<file path="src/rtl/hilo_muldiv_unit_pkg.sv">
// Op codes, FSM states and op-class helpers for the HI/LO multiply/divide unit.
// MULDIV_MADD_EN enables the MADD/MADDU/MSUB/MSUBU accumulate ops.
package muldiv_info;

    typedef enum logic [2:0] {
        MD_MULT, MD_MULTU, MD_DIV, MD_DIVU,
        MD_MADD, MD_MADDU, MD_MSUB, MD_MSUBU
    } md_op_t;

    typedef enum logic [1:0] {IDLE, RUN, FIN} md_state_t;

    function automatic logic is_div(md_op_t op);
        return op inside {MD_DIV, MD_DIVU};
    endfunction

    function automatic logic is_signed(md_op_t op);
        return op inside {MD_MULT, MD_DIV, MD_MADD, MD_MSUB};
    endfunction

    function automatic logic is_acc(md_op_t op);
        return op inside {MD_MADD, MD_MADDU, MD_MSUB, MD_MSUBU};
    endfunction

    function automatic logic is_sub(md_op_t op);
        return op inside {MD_MSUB, MD_MSUBU};
    endfunction

    function automatic logic is_legal(md_op_t op);
`ifdef MULDIV_MADD_EN
        return 1'b1;
`else
        return !is_acc(op);
`endif
    endfunction

endpackage

</file>
<file path="src/rtl/hilo_muldiv_unit_step.sv">
// One combinational muldiv iteration: shift-add for multiply,
// restoring shift-subtract for divide.
module muldiv_step #(
    parameter int WIDTH = 32
) (
    input  logic [WIDTH-1:0] acc,
    input  logic [WIDTH-1:0] operand,
    input  logic             in_bit,
    input  logic             div,
    output logic [WIDTH:0]   res,
    output logic             take
);

    logic [WIDTH:0]   sum;
    logic [WIDTH:0]   shifted;
    logic [WIDTH+1:0] diff;

    always_comb begin
        sum     = {1'b0, acc} + {1'b0, operand};
        shifted = {acc, in_bit};
        diff    = {1'b0, shifted} - {2'b00, operand};
        if (div) begin
            take = ~diff[WIDTH+1];
            res  = take ? diff[WIDTH:0] : shifted;
        end else begin
            take = in_bit;
            res  = take ? sum : {1'b0, acc};
        end
    end

endmodule

</file>
<file path="src/rtl/hilo_muldiv_unit.sv">
// Iterative HI/LO multiply/divide unit feeding the decode-stage HI/LO registers.
// MULDIV_MADD_EN enables the accumulate ops (see muldiv_info::is_legal).
module hilo_muldiv_unit
    import muldiv_info::*;
#(
    parameter int WIDTH = 32
) (
    input  logic             clk,
    input  logic             reset,
    input  logic             start,
    input  md_op_t           op,
    input  logic [WIDTH-1:0] rs_data,
    input  logic [WIDTH-1:0] rt_data,
    input  logic [WIDTH-1:0] hi_in,
    input  logic [WIDTH-1:0] lo_in,
    input  logic             flush,
    output logic             busy,
    output logic             done,
    output logic             write_hi,
    output logic             write_lo,
    output logic [WIDTH-1:0] dest_hi_data,
    output logic [WIDTH-1:0] dest_lo_data
);

    localparam int CW = $clog2(WIDTH + 1);
    localparam logic [CW-1:0] LAST = CW'(WIDTH);

    md_state_t        state, state_nx;
    logic [CW-1:0]    cnt;
    md_op_t           op_r;
    logic             neg_res, neg_rem;
    logic [WIDTH-1:0] hi_r, lo_r, opnd;
    logic [WIDTH-1:0] hi_l, lo_l;
    logic [WIDTH-1:0] fix_hi, fix_lo;
    logic [WIDTH-1:0] a_mag, b_mag;
    logic [WIDTH:0]   step_res;
    logic             step_take;
    logic             accept, sgn;

    assign sgn    = is_signed(op);
    assign accept = (state == IDLE) && start && !flush && is_legal(op);
    assign a_mag  = (sgn && rs_data[WIDTH-1]) ? -rs_data : rs_data;
    assign b_mag  = (sgn && rt_data[WIDTH-1]) ? -rt_data : rt_data;

    assign busy     = (state != IDLE);
    assign done     = (state == FIN) && !flush;
    assign write_hi = done;
    assign write_lo = done;

    muldiv_step #(.WIDTH(WIDTH)) u_step (
        .acc     (hi_r),
        .operand (opnd),
        .in_bit  (is_div(op_r) ? lo_r[WIDTH-1] : lo_r[0]),
        .div     (is_div(op_r)),
        .res     (step_res),
        .take    (step_take)
    );

    always_comb begin
        state_nx = state;
        unique case (state)
            IDLE:    if (accept) state_nx = RUN;
            RUN:     if (cnt == LAST) state_nx = FIN;
            FIN:     state_nx = IDLE;
            default: state_nx = IDLE;
        endcase
        if (flush) state_nx = IDLE;
    end

    // Fixup runs in its own cycle after the last iteration, off the step path.
    always_comb begin
        logic [2*WIDTH-1:0] prod;
        logic [2*WIDTH-1:0] acc2;
        prod = {hi_r, lo_r};
        if (neg_res) prod = -prod;
        acc2 = {hi_l, lo_l};
        if (is_acc(op_r))
            prod = is_sub(op_r) ? acc2 - prod : acc2 + prod;
        {fix_hi, fix_lo} = prod;
        if (is_div(op_r)) begin
            fix_hi = neg_rem ? -hi_r : hi_r;
            fix_lo = neg_res ? -lo_r : lo_r;
        end
    end

    always_ff @(posedge clk or posedge reset) begin
        if (reset) state <= IDLE;
        else       state <= state_nx;
    end

    always_ff @(posedge clk or posedge reset) begin
        if (reset) begin
            cnt          <= '0;
            op_r         <= MD_MULT;
            neg_res      <= 1'b0;
            neg_rem      <= 1'b0;
            hi_r         <= '0;
            lo_r         <= '0;
            opnd         <= '0;
            hi_l         <= '0;
            lo_l         <= '0;
            dest_hi_data <= '0;
            dest_lo_data <= '0;
        end else if (accept) begin
            cnt     <= '0;
            op_r    <= op;
            neg_res <= sgn && (rs_data[WIDTH-1] ^ rt_data[WIDTH-1]);
            neg_rem <= sgn && rs_data[WIDTH-1];
            hi_r    <= '0;
            hi_l    <= hi_in;
            lo_l    <= lo_in;
            lo_r    <= is_div(op) ? a_mag : b_mag;
            opnd    <= is_div(op) ? b_mag : a_mag;
        end else if (state == RUN && !flush) begin
            if (cnt != LAST) begin
                cnt <= cnt + CW'(1);
                if (is_div(op_r)) begin
                    hi_r <= step_res[WIDTH-1:0];
                    lo_r <= {lo_r[WIDTH-2:0], step_take};
                end else begin
                    hi_r <= step_res[WIDTH:1];
                    lo_r <= {step_res[0], lo_r[WIDTH-1:1]};
                end
            end else begin
                dest_hi_data <= fix_hi;
                dest_lo_data <= fix_lo;
            end
        end
    end

endmodule
</file>
<file path="config.mk">
export PLATFORM = ihp-sg13g2
export DESIGN_NAME = hilo_muldiv_unit
export DESIGN_NICKNAME = d
export VERILOG_FILES = /design/src/rtl/hilo_muldiv_unit_pkg.sv /design/src/rtl/hilo_muldiv_unit_step.sv /design/src/rtl/hilo_muldiv_unit.sv
export SDC_FILE = /design/constraint.sdc
export NUM_CORES = 1
export LEC_CHECK = 0
export BUFFER_PORTS_ARGS = -buffer_cell sg13g2_buf_4
export CAP_MARGIN = 0
export CELL_PAD_IN_SITES_DETAIL_PLACEMENT = 1
export CELL_PAD_IN_SITES_GLOBAL_PLACEMENT = 1
export CORE_MARGIN = 24
export CORE_UTILIZATION = 45
export DETAILED_ROUTE_END_ITERATION = 10
export GPL_ROUTABILITY_DRIVEN = 0
export PLACE_DENSITY_LB_ADDON = 0.15
export SYNTH_ARGS = -nofsm -noshare
export SYNTH_HDL_FRONTEND = slang
export SYNTH_SLANG_ARGS = --single-unit
</file>
<file path="constraint.sdc">
create_clock -name clk -period 9.4 [get_ports clk]
set_input_delay 0.94 -clock clk [delete_from_list [all_inputs] [get_ports clk]]
set_output_delay 0.94 -clock clk [all_outputs]
set_load 0.02 [all_outputs]
</file>
; ---- Yosys cells after proc, flatten, opt, wreduce, memory -nomap -nowiden
; Index checks and enable logic that the tools add are counted.
[op_classes]
add_sub_neg = 10
eq_ne = 18
n_mux = 30
bitwise = 4
n_reduce_logical = 24
[op_table]
columns = op, count
row1 = $mux 32, 16
row2 = $mux 64, 3
row3 = $neg 32->32, 4
row4 = $mux 33, 3
row5 = $add 64x64->64, 1
row6 = $neg 64->64, 1
row7 = $sub 64x64->64, 1
row8 = $sub 33x32->34, 1
row9 = $add 32x32->33, 1
row10 = $eq 3x3->1 const B, 8
row11 = $mux 6, 3
row12 = $eq 3x2->1 const B, 4
row13 = $reduce_bool 2->1, 6
row14 = $reduce_bool 4->1, 3
row15 = $logic_and 1x1->1, 8
row16 = $add 6x1->6 const B, 1
row17 = $eq 6x6->1 const B, 1
row18 = $mux 2, 3
row19 = $ne 3x3->1 const B, 2
row20 = $ne 6x6->1 const B, 1
row21 = $pmux 2 s2, 1
row22 = $reduce_and 2->1, 2
row23 = $logic_not 3->1, 1
row24 = $not 1->1, 3
row25 = other kinds (7), 8
[totals]
ff_bits = 237
input_bits = 135
out_inout_bits = 68
elab_cells = 98

; ---- Logic depth before layout (Yosys ltp)
; Gate-level depths: netlist (run 1).
[depth]
depth_word = 10
mapped_depth = 30
mapped_depth_nobuf = 20

; ---- Modules after synthesis
; From an unflattened synthesis (run 1), not the netlist that was laid out.
[unflattened]
hier_cells = 3563
area_unflattened_um2 = 44843.0
[by_module_without_submodules]
columns = module, instances, cells_each, area_per_inst_um2, seq_area_each_um2
row1 = hilo_muldiv_unit, 1, 2784, 36627.7, 11561.4
row2 = muldiv_step, 1, 779, 8215.3, 0.0

; ---- Worst setup path after synthesis (run 1)
; No wires, ideal clock.
[synth_timing]
path_kind = input to register
start = input port rt_data[1]
end = register opnd[30]
setup_ps = 127
arrival_ps = 3656
required_time_ps = 9273
path_slack_ps = 5617
path_stages = 24
path_buffers = 4
cell_sequence = or2_1 > buf_2 > nor4_1 > nor2b_2 > nand3b_1 > or3_2 > buf_4 > or4_2 > buf_2 > nor4_1 > nand2b_2 > or4_1 > buf_2 > nor3_1 > nor2b_1 > nor2b_2 > nand2b_1 > nor3_1 > nand2b_1 > o21ai_1 > xnor2_1 > nor2b_1 > a21oi_1 > o21ai_1
[synth_via]
elab_chain_cells = 3
[synth_lines]
columns = item, line_no
row1 = from (decl), hilo_muldiv_unit.sv:13  ; input logic [WIDTH-1:0] rt_data,
row2 = $neg 32->32, hilo_muldiv_unit.sv:43  ; assign b_mag = (sgn && rt_data[WIDTH-1]) ? -rt_data : rt_data;
row3 = $mux 32, hilo_muldiv_unit.sv:43
row4 = $mux 32, hilo_muldiv_unit.sv:113  ; opnd <= is_div(op) ? b_mag : a_mag;
row5 = to (signal assigned), hilo_muldiv_unit.sv:113
row6 = to (decl), hilo_muldiv_unit.sv:32  ; logic [WIDTH-1:0] hi_r, lo_r, opnd;
; Every way passes these cells.
; A chain may end at the register's enable or synchronous reset.

; ---- Worst setup path after layout (run 1)
[layout_timing]
start = register op_r[1]
end = register dest_hi_data[31]
[layout_via]
elab_chain_cells = 5
word_cells_on_any_way = 12
cone_classes = 6 x eq/ne / 3 x mux / 3 x reduce/logical
[layout_lines]
columns = item, line_no
row1 = from (decl), hilo_muldiv_unit.sv:30  ; md_op_t op_r;
row2 = from (signal assigned), hilo_muldiv_unit.sv:106  ; op_r <= op;
row3 = $eq 3x3->1, "hilo_muldiv_unit_pkg.sv:21, hilo_muldiv_unit_pkg.sv:25"
row4 = $reduce_bool 2->1, hilo_muldiv_unit_pkg.sv:25  ; return op inside {MD_MSUB, MD_MSUBU};
row5 = $mux 64, hilo_muldiv_unit.sv:78  ; prod = is_sub(op_r) ? acc2 - prod : acc2 + prod;
row6 = $mux 64, hilo_muldiv_unit.sv:77  ; if (is_acc(op_r))
row7 = $mux 32 *, hilo_muldiv_unit.sv:80  ; if (is_div(op_r)) begin
row8 = to (signal assigned), hilo_muldiv_unit.sv:125  ; dest_hi_data <= fix_hi;
row9 = to (decl), hilo_muldiv_unit.sv:21  ; output logic [WIDTH-1:0] dest_hi_data,
; Every way passes the cells marked *; elsewhere a longest branch is shown, timed or not.

==> flow_summary.toml, run 1 <==
[outcome]
status = "finished with violations"
violations = "fanout limit"

[sta]
drv_slew = 0
finalSetupTns_ns = 0
relSlewSlack_pct = 79.4
max_freq_ghz = 0.215
finalHoldViolCount = 0
finalSetupViolations = 0
skew_ns = 0.0131
rsz0062_at_grt = "no"
holdWs_ns = 0.283
timing.final.crit_share_pct = 49.5
drv_fanout = 1
worst_pin_slew_ns = 0.517
fin_ws_ns = 4.74
fin_crit_ns = 4.66

[yosys]
syn_nets = 3624
synth_area_per_cell_um2 = 12.7
ys.warnings.count = 1
synth-seq-cells = 236
netlist_instances = 3489
synth.distinct_cells = 45
yosysSeqAreaShare_pct = 26.0
syn_area_mm2 = 0.0444

[power]
p_seq_share_pct = 31.5
power_leakage_nw = 3040
switchingPower_mw = 2.43
cellPowerDensity_mw_per_mm2 = 124
cell_internal_pwr_mw = 3.42
swShare_pct = 41.5
combPwrFrac_pct = 51.8
clkPwrFrac_pct = 16.7
irDropWorstVdd_uv = 4670

[global_routing]
grt_pass1_vias = 25473
antenna_found_initial = 0
grt_pass1_wl_mm = 184
grt_max_degree = 9
grt-ovfl-total = 0
grt_usage_pct = 11.8

[route]
wl_metal3_mm = 60.6
routed_via_density = 6.73
antenna_left = 0
routed_wl_mm = 122
metal2_length_mm = 57.1
drc = 0
drt_iter0_drc = 1394
wire_per_inst_um = 33.6
wl_metal4_mm = 3.96
firstDrtPassIters = 5
vias = 24378

[cts]
cts.htree.levels = 3
postCtsSetupRepairBufs = 0
clock_latency_ns = 0.28
cts-buffers-inserted = 39
ctsHoldBuffers = 0
cts_buffer_depth = 3
cts_root_buf = "buf_16"
cts.clk_slew.worst_paths_ns = 0.03
cts_tree = "done"
cts_sinks = 236
post_cts_resized = 0

[run]
maxCapViolCount = 0

[placement]
postPlaceCellArea_mm2 = 0.0452
dp_worst_setup_slack_ns = 4.79
hpwl_mm = 102
io_buffers = 202

[layout]
stdcell_area_mm2 = 0.0471
fin_util_pct = 48.4
fillers = 7102
drive_gt1_share_pct = 8.62
mostFrequentLayoutCell = "nand2_1"
area_growth_syn_to_layout_pct = 5.87
layout_common_cells = "nand2_1, o21ai_1, a21oi_1, buf_1, nor2_1"
final_nets = 3754

[die]
core_mm2 = 0.0973
die_w_um = 362
nWellTaps = 0
rows = 82
die_area_mm2 = 0.131
start_util_pct = 45.7
pin_count = 203
die_y_um = 362

[setup_path]
cp_data_required_time_ns = 9.56
crit_type = "reg2reg"
crit_arrival_ns = 4.81
crit_path_start_kind = "flop"
critPathMaxFanout = 8
end_kind = "flop"

[hold_path]
hp-class = "reg2reg"
==> cell usage after synthesis (all sizes together) <==
| library cell | instances | area share, % |
|---|---|---|
| buf | 431 | 10 |
| nand2 | 426 | 7.0 |
| o21ai | 400 | 8.2 |
| a21oi | 336 | 7.0 |
| nor2 | 322 | 5.3 |
| xnor2 | 301 | 9.8 |
| dfrbpq | 236 | 26 |
| inv | 109 | 1.4 |
| mux2 | 103 | 4.2 |
| nor3 | 100 | 2.1 |
| xor2 | 97 | 3.2 |
| nand3 | 81 | 1.7 |
| a22oi | 75 | 1.8 |
| and2 | 61 | 1.2 |
| nor4 | 55 | 1.6 |
| a21o | 53 | 1.5 |
| nand2b | 53 | 1.1 |
| nor2b | 48 | 1.0 |
| a221oi | 43 | 1.4 |
| or2 | 37 | 0.77 |
| nand4 | 36 | 0.88 |
| or3 | 21 | 0.62 |
| and3 | 20 | 0.57 |
| or4 | 17 | 0.58 |
| nand3b | 16 | 0.46 |
| and4 | 12 | 0.40 |
==> power groups by stage <==
| stage | Clock (mW) | Combinational [mW] | Sequential [mW] |
|---|---|---|---|
| final | 0.975 | 3.03 | 1.84 |
| after global routing | 1.01 | 3.33 | 1.87 |
| after CTS | 0.975 | 3.00 | 1.84 |
| after detailed placement | 0 | 2.98 | 1.85 |
| after global placement | 0 | 2.87 | 1.84 |
| after floorplan | 0 | 2.56 | 1.69 |
==> flip-flops by register name, indices dropped and copies added, names as in the netlist <==
name and count:
state 2, op_r 2, neg_res 1, dest_hi_data 32
hi_l 32, opnd 32, dest_lo_data 32, lo_r 32
neg_rem 1, lo_l 32, hi_r 32, cnt 6
==> critical path: stages (launching register included) <==
cell and delay, ns:
dfrbpq_1 0.23, nand2_2 0.10, xnor2_1 0.37, buf_1 0.25, buf_1 0.20, buf_1 0.19, a21oi_1 0.12, nor4_1 0.18
a21oi_1 0.10, o21ai_1 0.15, a221oi_1 0.16, o21ai_1 0.26, a21o_1 0.19, a21oi_1 0.15, nor4_2 0.32, o21ai_1 0.20
a221oi_1 0.38, or3_2 0.22, a21o_2 0.13, a21o_1 0.16, nand4_1 0.16, nand3_1 0.09, mux2_1 0.16, nor2_1 0.05
==> routing by layer <==
layer	global-route usage [%]	vias to the layer above	part of all wire [%]
Metal2	26.2	11593	47
Metal4	0.380	9	3.3
Metal3	21.1	604	50
Metal1	-	12172	-
Metal5	0	-	0.071
==> stage by stage <==
step	total power [mW]	instances
2_1_floorplan	4.25	3489
3_3_place_gp	4.71	3578
3_5_place_dp	4.83	3578
4_1_cts	5.81	3620
5_1_grt	6.21	3620
6_report	5.85	3621
==> cell families (layout without fill, tap and decap cells) <==
| logic type | Yosys count | after routing | synth area share, % |
|---|---|---|---|
| compound gates | 907 | 907 | 19.9 |
| xor+xnor | 398 | 398 | 13.0 |
| buf+inv | 540 | 671 | 11.5 |
| flops | 236 | 236 | 26.0 |
| mux | 103 | 103 | 4.22 |
| other cells | 0 | 1 | 0 |
| simple gates | 1305 | 1305 | 25.4 |
==> final timing paths <==
kind                                                      to                          from  depth (start not counted)  slack, ns
min in group asynchronous                 cnt[4]$_DFFE_PP0P_                         reset                          2       1.10
worst max-delay path            dest_hi_data[31]$_DFFE_PP0P_           op_r[1]$_DFFE_PP0P_                         23       4.74
max in group asynchronous               lo_l[10]$_DFFE_PP0P_                         reset                          8       6.74
worst min-delay path            dest_lo_data[17]$_DFFE_PP0P_  dest_lo_data[17]$_DFFE_PP0P_                          2       0.28
worst max register to register  dest_hi_data[31]$_DFFE_PP0P_           op_r[1]$_DFFE_PP0P_                         23       4.74
worst min register to register  dest_lo_data[17]$_DFFE_PP0P_  dest_lo_data[17]$_DFFE_PP0P_                          2       0.28
==> cell type report <==
type / instances / area, µm² / share of cell area, %
flip-flops and latches: 236 / 11600 / 24.6
clock inverters: 1 / 10.9 / 0.0231
inverters: 109 / 604 / 1.28
multi-input cells: 2713 / 27800 / 59.0
diodes: 1 / 5.44 / 0.0116
repair buffers: 520 / 5240 / 11.1
clock buffers: 41 / 1860 / 3.95
No activity file was read; power rests on OpenSTA's default activity.
==> run 2, diff against run 1 <==
- CORE_UTILIZATION: 45 -> 44
- clock period: 9.4 -> 3.9 ns (I/O delays scaled with it)
==> flow_summary.toml, run 2 (synthesis results as in run 1) <==
[sta]
drv_slew = 0
relSlewSlack_pct = 74.8
skew_ns = 0.00950
finalSetupViolations = 0
timing.final.crit_share_pct = 95.7
fin_crit_ns = 3.73
finalHoldViolCount = 0
max_freq_ghz = 0.268
worst_pin_slew_ns = 0.633
drv_fanout = 0
finalSetupTns_ns = 0

[setup_path]
path_delay_family = "compound AO/OA/AOI/OAI gates"
path_buf_inv = 8
max_stage_delay_ns = 0.22
cp_common_cell = "buf_2"
crit_arrival_ns = 3.89
crit_type = "reg2reg"
crit_path_top_delay_cell = "a221oi_1"
crit_path_start_kind = "flop"
critPathMaxFanout = 4
end_kind = "flop"
cp_data_required_time_ns = 4.06

[layout]
drive_gt1_share_pct = 10.2
stdcell_count = 3772
layout_common_cells = "buf_1, nand2_1, o21ai_1, a21oi_1, nor2_1"
fin_util_pct = 48.6
antenna-diode-count = 0
fillers = 7277
final_nets = 3906
mostFrequentLayoutCell = "buf_1"
area_growth_syn_to_layout_pct = 9.08

[cts]
cts.htree.levels = 3
cts.clk_slew.worst_paths_ns = 0.03
cts_root_buf = "buf_16"
cts-buffers-inserted = 39
cts_tree = "done"
clock_latency_ns = 0.28
ctsHoldBuffers = 0
cts_sinks = 236
cts_buffer_depth = 3

[power]
power_leakage_nw = 3100
irDropWorstVdd_uv = 7560
cellPowerDensity_mw_per_mm2 = 299

[route]
antenna_left = 0
drt_iter0_drc = 1279
drc = 0
routed_via_density = 6.68
firstDrtPassIters = 7
wire_per_inst_um = 32.8
routed_wl_mm = 124
vias = 25189

[global_routing]
grt_usage_pct = 11.7
grt_pass1_wl_mm = 185
grt_pass1_vias = 25624
grt-ovfl-total = 0
grt_max_degree = 9
antenna_found_initial = 0

[die]
die_y_um = 366
die_area_mm2 = 0.134
die_w_um = 366
rows = 83
nWellTaps = 0
pin_count = 203
start_util_pct = 44.6
core_mm2 = 0.0997

[outcome]
status = "finished, final reports clean"

[run]
maxCapViolCount = 0

[placement]
io_buffers = 202
hpwl_mm = 103
dp_cells = 3655

[hold_path]
hp-class = "in2reg"
[run 2: cell types whose count changed in the layout (fill, tap and decap cells not counted), sizes merged]
cell	previous run	this run
antennanp	1	0
buf	561	713
[run 2: worst register-to-register path: cells and delay by family (launching register included)]
family,cells,stage delay (ns)
AND/OR/NAND/NOR,7,0.74
buffers and inverters,8,0.83
flip-flops,1,0.21
XOR/XNOR,1,0.15
AO/OA/AOI/OAI,12,1.67
[run 2: through the flow]
step / cell area (µm²) / hold slack, ns / total power, mW / setup WS, ns
6_report: 48500 / 0.274 / 14.5 / 0.168
5_1_grt: 48500 / 0.215 / 15.4 / -0.0855
4_1_cts: 47700 / 0.210 / 14.2 / 0.000994
3_5_place_dp: 45800 / 0.280 / 11.8 / -0.0466
3_3_place_gp: 45800 / 0.274 / 11.5 / 0.0891
2_1_floorplan: 44400 / 0.299 / 10.2 / 0.560
[run 2: repair_timing]
| item | 4_1_cts | 5_1_grt |
|---|---|---|
| resized for setup | 2 | 39 |
| setup endpoints to repair | 3 | 46 |
| pin swaps | 2 | 44 |
| setup buffers | 2 | 74 |
[run 2: worst paths after layout]
kind | depth (start not counted) | start | end | slack [ns]
min in group asynchronous | 3 | reset | dest_hi_data[30]$_DFFE_PP0P_ | 0.54
setup / recovery | 28 | op_r[2]$_DFFE_PP0P_ | dest_hi_data[25]$_DFFE_PP0P_ | 0.17
hold / removal | 3 | lo_in[18] | lo_l[18]$_DFFE_PP0P_ | 0.27
setup reg to reg | 28 | op_r[2]$_DFFE_PP0P_ | dest_hi_data[25]$_DFFE_PP0P_ | 0.17
hold reg to reg | 2 | dest_lo_data[29]$_DFFE_PP0P_ | dest_lo_data[29]$_DFFE_PP0P_ | 0.28
max in group asynchronous | 7 | reset | opnd[6]$_DFFE_PP0P_ | 2.28
[run 2: area by class of cell]
| type | instances | area [µm²] | share of cell area [%] |
|---|---|---|---|
| clock buffers | 41 | 1860 | 3.84 |
| clock inverters | 1 | 10.9 | 0.0225 |
| inverters | 109 | 608 | 1.25 |
| multi-input cells | 2713 | 27900 | 57.6 |
| flip-flops and latches | 236 | 11600 | 23.9 |
| repair buffers | 672 | 6540 | 13.5 |
[run 2: report_power, final]
group	switching (mW)	total [mW]	internal (mW)
Combinational	4.66	7.72	3.07
Sequential	0.508	4.43	3.92
Clock	0.812	2.35	1.53
[run 2: metal layers]
metal	wire length, µm	global-route usage [%]	vias to the layer above
Metal1	-	-	12468
Metal2	58500	26.4	12117
Metal3	61200	20.8	592
Metal4	3870	0.0761	12
Metal5	138	0.0281	-
==> run 3, diff against run 2 <==
- BUFFER_PORTS_ARGS: -buffer_cell sg13g2_buf_4 -> -buffer_cell sg13g2_buf_2
==> flow_summary.toml, run 3 (synthesis results as in run 1) <==
[sta]
worst_pin_slew_ns = 0.582
drv_fanout = 0
drv_slew = 0
finalSetupViolations = 0
finalHoldViolCount = 0
rsz0062_at_grt = "yes"
fin_crit_ns = 3.75
skew_ns = 0.0149
relSlewSlack_pct = 76.8
holdWs_ns = 0.274
max_freq_ghz = 0.267
fin_ws_ns = 0.149
timing.final.crit_share_pct = 96.2
finalSetupTns_ns = 0

[cts]
cts.clk_slew.worst_paths_ns = 0.03
clock_latency_ns = 0.28
cts_root_buf = "buf_16"
cts_buffer_depth = 3
cts_tree = "done"
cts-buffers-inserted = 39
cts_sinks = 236
cts.htree.levels = 3
ctsHoldBuffers = 0

[die]
rows = 83
pin_count = 203
die_y_um = 366
core_mm2 = 0.0997
start_util_pct = 44.6
nWellTaps = 0
die_area_mm2 = 0.134
die_w_um = 366

[layout]
layout_common_cells = "nand2_1, o21ai_1, buf_1, a21oi_1, nor2_1"
antenna-diode-count = 0
drive_gt1_share_pct = 10.4
stdcell_count = 3748
stdcell_area_mm2 = 0.0473
final_nets = 3882
mostFrequentLayoutCell = "nand2_1"
area_growth_syn_to_layout_pct = 6.43

[placement]
hpwl_mm = 103
io_buffers = 202
postPlaceCellArea_mm2 = 0.0448
dp_cells = 3658
dp_worst_setup_slack_ns = -0.0645

[setup_path]
cp_data_required_time_ns = 4.06
crit_path_start_kind = "flop"
critPathMaxFanout = 8
end_kind = "flop"
crit_arrival_ns = 3.91
crit_type = "reg2reg"

[route]
drc = 0
vias = 24997
routed_via_density = 6.67
firstDrtPassIters = 5
antenna_left = 0
wl_metal4_mm = 4.47
wl_metal3_mm = 60.7
wire_per_inst_um = 33.2
routed_wl_mm = 125
drt_iter0_drc = 1313
metal2_length_mm = 59.3

[global_routing]
grt_pass1_vias = 25620
grt_max_degree = 9
grt_usage_pct = 11.8
grt_pass1_wl_mm = 185
grt-ovfl-total = 0
antenna_found_initial = 0

[outcome]
status = "finished, final reports clean"

[run]
maxCapViolCount = 0

[power]
irDropWorstVdd_uv = 9660
cellPowerDensity_mw_per_mm2 = 307
power_leakage_nw = 3140

[hold_path]
hp-class = "in2reg"
run 3: changes by cell type in the layout (fill, tap and decap cells not counted), moves of 3 or more:
cell	change
dfrbpq_1	-3
buf_1	-26
buf_2	+197
buf_4	-201
dfrbpq_2	+3
buf_8	+6
run 3: timing repair:
item | in CTS | in global routing
pin swaps | 2 | 42
resized for setup | 1 | 40
setup buffers | 0 | 49
setup endpoints to repair | 5 | 52
run 3: worst paths after layout:
check	startpoint	end	slack [ns]	cells past startpoint
setup / recovery	lo_r[1]$_DFFE_PP0P_	dest_hi_data[31]$_DFFE_PP0P_	0.15	25
hold / removal	lo_in[18]	lo_l[18]$_DFFE_PP0P_	0.27	3
setup reg to reg	lo_r[1]$_DFFE_PP0P_	dest_hi_data[31]$_DFFE_PP0P_	0.15	25
hold reg to reg	dest_lo_data[23]$_DFFE_PP0P_	dest_lo_data[23]$_DFFE_PP0P_	0.28	2
max in group asynchronous	reset	cnt[3]$_DFFE_PP0P_	2.33	6
min in group asynchronous	reset	hi_l[31]$_DFFE_PP0P_	0.49	2
run 3: report_power, final:
group          total [mW]  switching, mW  internal (mW)
registers            4.42          0.497           3.92
clock network        2.35          0.819           1.53
logic                7.74           4.68           3.05
total                14.5           6.00           8.50
run 3: metal layers:
layer   global-route usage, %  part of all wire [%]  up-vias
Metal4                  0.396                   3.6       16
Metal5                0.00767                  0.11        -
Metal2                   26.5                    48    11931
Metal1                      -                     -    12423
Metal3                   20.8                    49      627
run 3: worst max-delay path: stages (launching register included):
cell,delay [ns]
dfrbpq_1,0.21
nor4_2,0.15
buf_2,0.13
nand2_2,0.17
nor3_2,0.18
buf_8,0.12
buf_2,0.12
a21oi_2,0.15
o21ai_1,0.12
a21oi_1,0.12
or4_1,0.22
a22oi_1,0.12
a221oi_1,0.07
or3_1,0.22
nor4_2,0.16
buf_2,0.13
o21ai_1,0.08
a221oi_1,0.18
buf_2,0.15
or3_2,0.11
a21o_2,0.12
a21o_1,0.16
a21oi_1,0.10
nor4_2,0.16
a21oi_1,0.10
nor2_1,0.07
run 3: layout make-up:
class                      instances  area, µm²
fill                            7381      52400
multi-input combinational       2713      27900
clock inverter                     1       10.9
sequential                       236      11600
timing repair buffer             648       5360
inverter                         109        610
clock buffer                      41       1860
run 3: stage by stage:
step,power [mW],util (%)
3_3_place_gp,11.5,44.9
2_1_floorplan,10.2,-
6_report,14.5,47.4
5_1_grt,15.4,47.4
4_1_cts,14.2,46.8
3_5_place_dp,11.8,44.9
